File: src/rtl/pickup_train_station.sv
// Pickup stop controller: publishes a train limit, holds loaded trains until global demand exists,
// then releases them while claiming a red slot. Optional load timeout: PICKUP_LOAD_TIMEOUT_EN.
module pickup_train_station #(
  parameter int Q    = 3,
  parameter int W    = 8000,
  parameter int HOLD = 4,
  parameter int PRI  = 0,
  parameter int TL   = 600,
  parameter int INT  = 31
) (
  input  logic         clk,
  input  logic         rst,
  input  logic [INT:0] t,
  input  logic [INT:0] f,
  input  logic [INT:0] u,
  input  logic [INT:0] d,
  input  logic [INT:0] k,
  output logic [INT:0] l,
  output logic         go,
  output logic [INT:0] s,
  output logic [2:0]   dbg_state
);

  typedef enum logic [2:0] {
    EMPTY    = 3'd0,
    LOADING  = 3'd1,
    READY    = 3'd2,
    DEPART   = 3'd3,
    COOLDOWN = 3'd4
  } state_t;

  localparam logic signed [INT:0] W_S    = (INT+1)'(W);
  localparam logic signed [INT:0] Q_S    = (INT+1)'(Q);
  localparam logic [31:0]         PRI_C  = 32'(PRI);
  localparam logic [31:0]         HOLD_C = 32'(HOLD);

  state_t state, next;
  logic [31:0] z;
  logic [31:0] cd_cnt;

  logic signed [INT:0]   u_s, f_s, q;
  logic signed [INT+1:0] free;
  logic                  t_present, full, f_pos, demand;
  logic [INT:0]          lim_nxt;

  // Free slots use one extra bit so d - k can never wrap.
  always_comb begin
    u_s       = $signed(u);
    f_s       = $signed(f);
    q         = u_s / W_S;
    free      = $signed({d[INT], d}) - $signed({k[INT], k});
    t_present = (t != '0);
    full      = (f_s >= W_S);
    f_pos     = !f[INT] && (f != '0);
    demand    = !free[INT+1] && (free != '0);
    if (u[INT] || u == '0)
      lim_nxt = '0;
    else if (q > Q_S)
      lim_nxt = Q_S;
    else
      lim_nxt = q;
  end

`ifdef PICKUP_LOAD_TIMEOUT_EN
  localparam logic [31:0] TL_C = 32'(TL);
  logic [31:0] ld_cnt;
  logic        ld_timeout;
  assign ld_timeout = (ld_cnt + 32'd1 >= TL_C) && f_pos;

  // Counts LOADING cycles from entry and saturates at TL.
  always_ff @(posedge clk) begin
    if (rst || state != LOADING) ld_cnt <= '0;
    else if (ld_cnt < TL_C)      ld_cnt <= ld_cnt + 32'd1;
  end
`else
  logic ld_timeout;
  assign ld_timeout = 1'b0;
`endif

  always_comb begin
    next = state;
    case (state)
      EMPTY:    if (t_present) next = LOADING;
      LOADING:  if (!t_present) next = EMPTY;
                else if (full || ld_timeout) next = READY;
      // Train leaving takes priority over release.
      READY:    if (!t_present) next = EMPTY;
                else if (demand && z >= PRI_C) next = DEPART;
      DEPART:   if (!t_present) next = (HOLD_C == 32'd0) ? EMPTY : COOLDOWN;
      COOLDOWN: if (cd_cnt <= 32'd1) next = EMPTY;
      default:  next = EMPTY;
    endcase
  end

  always_ff @(posedge clk) begin
    if (rst) begin
      state  <= EMPTY;
      l      <= '0;
      go     <= 1'b0;
      s      <= '0;
      z      <= '0;
      cd_cnt <= '0;
    end else begin
      state <= next;
      l     <= lim_nxt;
      go    <= (next == DEPART);
      s     <= {{INT{1'b0}}, (next == DEPART) || (next == COOLDOWN)};
      if (state == READY && next == READY && demand) z <= z + 32'd1;
      else                                          z <= '0;
      // Cooldown holds the claim for exactly HOLD cycles after the train leaves.
      if (state == DEPART && next == COOLDOWN) cd_cnt <= HOLD_C;
      else if (state == COOLDOWN && cd_cnt != '0) cd_cnt <= cd_cnt - 32'd1;
      else cd_cnt <= '0;
    end
  end

  assign dbg_state = state;

endmodule
File: config.mk
export PLATFORM = asap7
export DESIGN_NAME = pickup_train_station
export DESIGN_NICKNAME = d
export VERILOG_FILES = /design/src/rtl/pickup_train_station.sv
export SDC_FILE = /design/constraint.sdc
export NUM_CORES = 1
export LEC_CHECK = 0
export BUFFER_PORTS_ARGS = -buffer_cell BUFx2_ASAP7_75t_R
export CAP_MARGIN = 0
export CORE_ASPECT_RATIO = 0.8
export CORE_UTILIZATION = 59
export CORNER = WC
export DETAILED_ROUTE_END_ITERATION = 8
export HOLD_SLACK_MARGIN = 12.0
export PLACE_DENSITY = 0.89
export SYNTH_ARGS = -nofsm -noshare
export SYNTH_HDL_FRONTEND = slang
export SYNTH_SLANG_ARGS = --single-unit
File: constraint.sdc
# times in ps, capacitances in fF
create_clock -name clk -period 4370 [get_ports clk]
set_clock_uncertainty 5 [all_clocks]
set_input_delay 655.5 -clock clk [delete_from_list [all_inputs] [get_ports clk]]
set_output_delay 655.5 -clock clk [all_outputs]
set_load 0.5 [all_outputs]
==> reports/results.tsv, run 1 <==
metric	value	unit
wl_m2	1200	um
drive_above_1_share	48.6	%
synth_top_cell_by_area	XNOR2x2	
critPathCaptureType	register	
grt_max_degree	32	
dieHeight	16.8	um
h-tree-depth	3	
fp-row-count	54	
hold_viol	0	
nets	1690	
ys_seq_area_share	10.3	%
syn_inst	1351	
num_vias	13118	
fp.dieW	20.5	um
m3WireLength	1580	um
synthFlopType	DFFHQNx1	
worstHoldEndpoint	cd_cnt[31]	
top_layer	M6	
gr-total-overflow	0	
ctsLongestPathBuffers	2	
cts_buffers	9	
avgRoutedWirePerCell	2.01	um
cp_max_fo	16	
start_util	59.9	%
hold_class	reg -> reg	
cp-start-kind	input port	
dp_hpwl	2770	um
first_global_vias	12095	
ctsResizeCount	0	
core_area	268	um2
final-setup-viol-count	0	
ant_nets	0	
cp.arrival	4327	ps
r2r_start	cd_cnt[0]	
yosysMostFrequentCell	XNOR2x2	
status	complete, no violations	
cp.required	4450	ps
grt_use_total	11.3	%
synthTopCellsByCount	XNOR2x2 (112), AND2x2 (107), INVx1 (101)	
ys_async_sr_fraction	0	%
synthDistinctLibCells	53	
antenna_cells	0	
cpLargestDelayFamily	compound AO/OA/AOI/OAI gates	
synth_area	161	um2
clockRootBuffer	BUFx4	
yosysWarnings	1	
vias_per_cell	8.00	
final.setup.tns	0	ps
drcViolationCount	0	
synth-xor-area-share	15.7	%
synth_compound_area_share	28.8	%
path_clk_slew	30	ps
grt_pass1_wl	5370	um
cts_tree	built	
drv_slew	0	
synth.area.top_cells	XNOR2x2 (11%), DFFHQNx1 (10%), AND2x2 (5.8%), MAJx2 (4.6%), OA21x2 (4.5%)	
drtPass1Iterations	4	
fin_crit	4247	ps
tightestPinTransition	168	ps
hp-start	cd_cnt[31]	
path_class	in -> reg	
synth_comb_area_leader	simple AND/OR/NAND/NOR gates	
ff2ff_setup_slack	3557	ps
cpMostUsedCell	OA211x2	
synthAdderAreaFrac	4.69	%
fmax	0.235	GHz
clk_latency	90	ps
drt-total-wl	3300	um
gp_congestion	0.597	
crit_slowest_cell	OR4x1	
numClockSinks	57	
fin_crit_sh	97.2	%
min_path_cells	1	
port_buffers	192	
ys_ff_latch	57	
path_buf_inv	2	
netlist.area_leader.share	11.2	%
max_stage_delay	111	ps
wl_m4	427	um
ios	230	
syn_avg_cell_area	0.119	um2
die-area	343	um2
max-slew-margin-rel	47.6	%
ctsHoldBuffers	0	
maxCapViolations	0	
area_delta_synth_final	8.87	%
postCtsSetupRepairBufs	0	
drt_first_iter_violations	371	
synthSimpleGateAreaFrac	33.1	%
rsz0062_at_grt	no	
reg2reg_to	cd_cnt[21]	
reg2reg_depth	13	
worst max-delay path by stage:
stage               from  endpoint  slack, ps  cells after the start
floorplan           u[3]      l[0]        458                     65
global placement    u[6]      l[0]        104                     59
detailed placement  u[6]      l[1]         80                     58
CTS                 u[6]      l[1]        173                     58
global route        u[6]      l[1]         32                     58
finish              u[6]      l[1]        123                     58
placed cells by master (no fill, tap or decap), types with 12 or more instances in the layout:
master / count
OA211x2: 30
INVx1: 101
TIELOx1: 49
MAJx2: 56
AND3x1: 63
AO21x1: 62
OR2x2: 31
XNOR2x2: 112
NOR3x1: 18
AND4x1: 29
NOR2x1: 50
OR3x1: 57
OR4x1: 48
AO221x1: 19
OAI21x1: 18
AND2x2: 107
AOI22x1: 13
AO31x2: 15
AND5x1: 13
BUFx2: 200
OR5x1: 23
NAND2x1: 69
AOI21x1: 41
NAND3x1: 15
DFFHQNx1: 57
XOR2x2: 45
OA31x2: 26
OA21x2: 71
AO32x1: 12
state kept, by name (all words and copies together), names as in the netlist:
register and flops:
cd_cnt 32, l 20, dbg_state 3, go 1, s 1
kinds of logic after synthesis:
logic type | count (synthesis)
AND/OR/NAND/NOR | 543
AO/OA/AOI/OAI | 353
buffers and inverters | 183
XOR/XNOR | 157
adder cells (fa/ha/maj) | 57
flip-flops | 57
other | 1
through the flow:
stage / hold slack, ps / instances / utilization, % / worst slack [ps] / cell area [um2]
after floorplan: 70.0 / 1399 / - / 458 / 163
after global placement: 72.2 / 1624 / 64.5 / 104 / 173
after detailed placement: 73.6 / 1624 / 64.5 / 80.1 / 173
after CTS: 74.3 / 1640 / 65.2 / 173 / 175
after global routing: 77.0 / 1640 / 65.2 / 32.4 / 175
final: 73.5 / 1640 / 65.2 / 123 / 175
per-layer routing:
layer | vias to the layer above | track usage [%]
M3 | 826 | 23.1
M1 | 5220 | -
M6 | 0 | 0
M4 | 121 | 3.49
M7 | - | 0
M2 | 6943 | 26.5
M5 | 8 | 1.77
layout make-up:
cell class / instances / area, um2
multi-input combinational: 1110 / 132
sequential: 57 / 16.6
inverter: 101 / 4.42
fill: 1444 / 93.3
timing repair buffer: 199 / 14.5
clock inverter: 2 / 0.175
tie: 49 / 2.14
tap: 108 / 3.15
clock buffer: 14 / 1.87
Power of run 1 is not shown: default switching activity piles up to over one toggle a cycle in this logic, so the estimate is an artifact.
==> run 2, diff against run 1 <==
--- a/config.mk
+++ b/config.mk
@@ -9,9 +9,10 @@
 export CAP_MARGIN = 0
 export CORE_ASPECT_RATIO = 0.8
-export CORE_UTILIZATION = 59
+export CORE_UTILIZATION = 53
 export CORNER = WC
+export CTS_CLUSTER_DIAMETER = 8
 export DETAILED_ROUTE_END_ITERATION = 8
 export HOLD_SLACK_MARGIN = 12.0
-export PLACE_DENSITY = 0.89
+export PLACE_DENSITY = 0.85
 export SYNTH_ARGS = -nofsm -noshare
 export SYNTH_HDL_FRONTEND = slang
==> constraint.sdc (replaced) <==
# times in ps, capacitances in fF
create_clock -name clk -period 3410 [get_ports clk]
set_clock_uncertainty 5 [all_clocks]
set_input_delay 852.5 -clock clk [delete_from_list [all_inputs] [get_ports clk]]
set_output_delay 852.5 -clock clk [all_outputs]
set_load 0.5 [all_outputs]
==> run 2 against run 1 <==
Worst hold slack better by 1.6 ps. Largest cell class unchanged. Register-to-register slack got worse by 960 ps. Routed wire length up 20%. Sequential cell count unchanged. The flow now finishes with violations (setup timing). Critical path type unchanged.
==> reports/results.tsv, run 2 (synthesized netlist as in run 1, its figures left out) <==
metric	value	unit	change
drt-total-wl	3970	um	+20%
m3WireLength	2050	um	+29%
tightestPinTransition	150	ps	-17.7 ps
cp_max_fo	7		-9
core_area	299	um2	+11%
fillers	1411		-2.3%
h-tree-depth	3		unchanged
final_core_util	71.4	%	+6.2 points
final-setup-viol-count	2		+2
crit_slowest_cell	OR4x2		
cp-start-kind	input port		
hold_viol	0		unchanged
drcViolationCount	0		unchanged
reg2reg_depth	13		unchanged
cp.arrival	3961	ps	-366 ps
grt_max_degree	31		-3.1%
clk_latency	92	ps	+2 ps
antenna_cells	0		unchanged
cp.required	3491	ps	-959 ps
max_stage_delay	89	ps	-22 ps
drive_above_1_share	61.7	%	+13 points
layout_common_cells	BUFx2 (549), XNOR2x2 (112), AND2x2 (105)		
path_class	in -> reg		
hold_class	reg -> reg		
violations	setup timing		
cpMostUsedCell	OR4x1		
port_buffers	192		unchanged
first_global_vias	14576		+21%
gr-total-overflow	0		unchanged
num_vias	15383		+17%
grt_use_total	12.3	%	+0.99 points
drt_first_iter_violations	300		-19%
die-area	378	um2	+10%
dp_hpwl	3310	um	+19%
vias_per_cell	7.32		-8.5%
ios	230		unchanged
ant_nets	0		unchanged
min_path_cells	1		unchanged
maxCapViolations	0		unchanged
max-slew-margin-rel	53.1	%	+5.5 points
nets	2145		+27%
drv_slew	0		unchanged
path_clk_slew	32	ps	+2 ps
fmax	0.258	GHz	
ctsLongestPathBuffers	2		unchanged
fp.dieW	21.5	um	+5.0%
ctsHoldBuffers	0		unchanged
final_common_cell	BUFx2		
wl_m4	439	um	+2.8%
clockRootBuffer	BUFx4		
rsz0062_at_grt	yes		
largest_register	cd_cnt		
drtPass1Iterations	4		unchanged
dieHeight	17.6	um	+4.8%
cts_tree	built		
numClockSinks	57		unchanged
status	complete, but fails checks		
wl_m2	1370	um	+14%
fin_crit	3880	ps	
avgRoutedWirePerCell	1.89	um	-6.2%
largest_reg_flops	32		unchanged
area_delta_synth_final	32.8	%	
fin_crit_sh	114	%	
layout_setup_ws	-470	ps	-593 ps
final.setup.tns	-938	ps	-938 ps
critPathCaptureType	register		
start_util	53.8	%	-6.1 points
grt_pass1_wl	6380	um	+19%
gp_congestion	0.596		-0.18%
cts_buffers	9		unchanged
fp-row-count	57		+5.6%
-- run 2: metal layers --
metal  track usage, %  part of all wire (%)  up-vias
M7                  0                     0        -
M6                  0                     0        0
M5               2.12                   2.8        0
M4               2.85                    11      145
M3               27.6                    52      979
M2               26.6                    35     8125
M1                  -                     -     6134
-- run 2: worst paths after layout --
path	slack, ps	start	endpoint
worst max-delay path	-470	u[3]	l[1]
worst min-delay path	75	cd_cnt[31]	cd_cnt[31]
worst max register to register	2602	cd_cnt[0]	cd_cnt[21]
worst min register to register	75	cd_cnt[31]	cd_cnt[31]
-- run 2: area by class of cell --
cell class,count,area (um2),share of cell area (%)
multi-input cells,1112,134,62.7
repair buffers,652,50.3,23.6
flip-flops and latches,57,16.6,7.78
inverters,101,4.42,2.07
well taps,114,3.32,1.56
clock buffers,15,2.84,1.33
tie cells,49,2.14,1.00
clock inverters,1,0.117,0.0546
-- run 2: timing repair --
item,in CTS,in global routing
pin swaps,89,38
hold endpoints to repair,0,0
endpoints found under the setup margin,2,2
gates resized for setup,58,10
cloned,2,0
setup buffers,36,8
-- run 2: stage by stage --
step / setup slack, ps / cells / hold slack, ps / cell area [um2]
final: -470 / 2101 / 75.1 / 214
after detailed placement: -616 / 2039 / 73.7 / 205
after CTS: -415 / 2093 / 75.5 / 213
after floorplan: -672 / 1399 / 70.0 / 164
after global routing: -518 / 2101 / 79.8 / 214
after global placement: -575 / 2039 / 72.5 / 205
-- run 2: worst max-delay path: cells and delay by family --
kind / cells / cell delay [ps]
xor gates and xnor gates: 3 / 169
buffers and inverters: 9 / 306
AOI/OAI and AO/OA: 28 / 1332
and+or+nand+nor: 25 / 1283
Power of run 2 is left out for the same reason.
==> run 3, diff against run 2 <==
Settings changed: SKIP_CTS_REPAIR_TIMING set to 1.
==> run 3 against run 2 <==
The run still ends with setup timing unresolved. Global-route usage decreased by 0.49 points. Clock-buffer cell count stayed put. Critical path depth is 3 lower. Highest routed layer unchanged. Sequential share of layout area rose by 0.073 points. Worst hold slack barely moved. Via count is 1.5% lower. Final area down 0.93%. Setup slack got worse by 13 ps. Critical path type unchanged. Sequential cell count unchanged.
==> reports/results.tsv, run 3 (synthesized netlist as in run 1, its figures left out) <==
metric	value	unit	change
drt-total-wl	3900	um	-1.7%
avgRoutedWirePerCell	1.87	um	-0.84%
dp_hpwl	3310	um	unchanged
cts_tree	built		
layout_common_cells	BUFx2 (541), XNOR2x2 (112), AND2x2 (106)		
cp.arrival	3974	ps	+13 ps
status	complete, but fails checks		
fp.dieW	21.5	um	unchanged
core_area	299	um2	unchanged
drtPass1Iterations	4		unchanged
hp-start	cd_cnt[31]		
min_path_cells	1		unchanged
ios	230		unchanged
final_common_cell	BUFx2		
crit_slowest_cell	OR4x2		
max_stage_delay	90	ps	about the same
drcViolationCount	0		unchanged
gr-total-overflow	0		unchanged
hold_class	reg -> reg		
fin_crit	3893	ps	+13.1 ps
ff2ff_setup_slack	2603	ps	about the same
area_delta_synth_final	31.5	%	
max-slew-margin-rel	53.0	%	-0.057 points
drv_slew	0		unchanged
grt_pass1_wl	6140	um	-3.8%
num_vias	15152		-1.5%
drt_first_iter_violations	340		+13%
maxCapViolations	0		unchanged
dp_slack	-616	ps	unchanged
fillers	1436		+1.8%
setup.worst_path.end	l[1]		
cts_buffers	9		unchanged
cp.required	3492	ps	about the same
first_global_vias	14207		-2.5%
layout_setup_ws	-483	ps	-13.1 ps
gp_congestion	0.596		unchanged
path_class	in -> reg		
largest_register	cd_cnt		
ctsLongestPathBuffers	2		unchanged
clk_latency	92	ps	about the same
critPathLaunch	u[9]		
drive_above_1_share	61.2	%	-0.47 points
cp_max_fo	7		unchanged
final-setup-viol-count	2		unchanged
clockRootBuffer	BUFx4		
cp-start-kind	input port		
numClockSinks	57		unchanged
dieHeight	17.6	um	unchanged
port_buffers	192		unchanged
grt_max_degree	31		unchanged
antenna_cells	0		unchanged
start_util	53.8	%	unchanged
h-tree-depth	3		unchanged
fin_area	212	um2	-0.93%
fin_crit_sh	114	%	+0.38 points
vias_per_cell	7.28		-0.60%
placed_area	205	um2	unchanged
final_core_util	70.7	%	-0.66 points
r2r_start	cd_cnt[0]		
reg2reg_depth	13		unchanged
ant_nets	0		unchanged
nets	2126		-0.89%
fp-row-count	57		unchanged
reg2reg_to	cd_cnt[21]		
grt_use_total	11.8	%	-0.49 points
rsz0062_at_grt	yes		
tightestPinTransition	150	ps	+0.183 ps
die-area	378	um2	unchanged
largest_reg_flops	32		unchanged
fmax	0.257	GHz	-0.34%
hold_viol	0		unchanged
violations	setup timing		
critPathCaptureType	register		
path_clk_slew	32	ps	about the same
-- run 3: per-stage QoR --
step                hold WS (ps)  TNS (ps)  std cells
floorplan                   70.0     -1343       1399
global placement            72.5     -1149       2039
detailed placement          73.7     -1231       2039
CTS                         75.5     -1040       2055
global route                79.8     -1071       2082
finish                      75.1      -964       2082
-- run 3: area by class of cell --
| cell class | count | area, um2 | area share [%] |
|---|---|---|---|
| multi-input combinational | 1112 | 134 | 63.2 |
| timing repair buffer | 633 | 48.4 | 22.9 |
| sequential | 57 | 16.6 | 7.85 |
| inverter | 101 | 4.42 | 2.09 |
| tap | 114 | 3.32 | 1.57 |
| clock buffer | 15 | 2.84 | 1.34 |
| tie | 49 | 2.14 | 1.01 |
| clock inverter | 1 | 0.117 | 0.0551 |
-- run 3: how the worst min path moves through the flow --
| stage | endpoint | slack (ps) |
|---|---|---|
| after global placement | cd_cnt[31] | 73 |
| final | cd_cnt[31] | 75 |
| after global routing | cd_cnt[31] | 80 |
| after floorplan | cd_cnt[31] | 70 |
| after CTS | cd_cnt[31] | 76 |
| after detailed placement | cd_cnt[31] | 74 |
-- run 3: routing by layer --
layer	wire (um)	up-vias	GRT usage (%)
M4	410	144	2.77
M5	111	0	2.00
M1	-	6096	-
M7	0	-	0
M6	0	0	0
M3	1990	896	26.0
M2	1390	8016	26.1
-- run 3: worst max-delay path, delay by kind of cell --
kind                      cells  cell delay [ps]
AOI/OAI and AO/OA            28             1438
and+or+nand+nor              25             1290
buffers and inverters         6              206
xor gates and xnor gates      3              172
Power of run 3 is left out for the same reason.
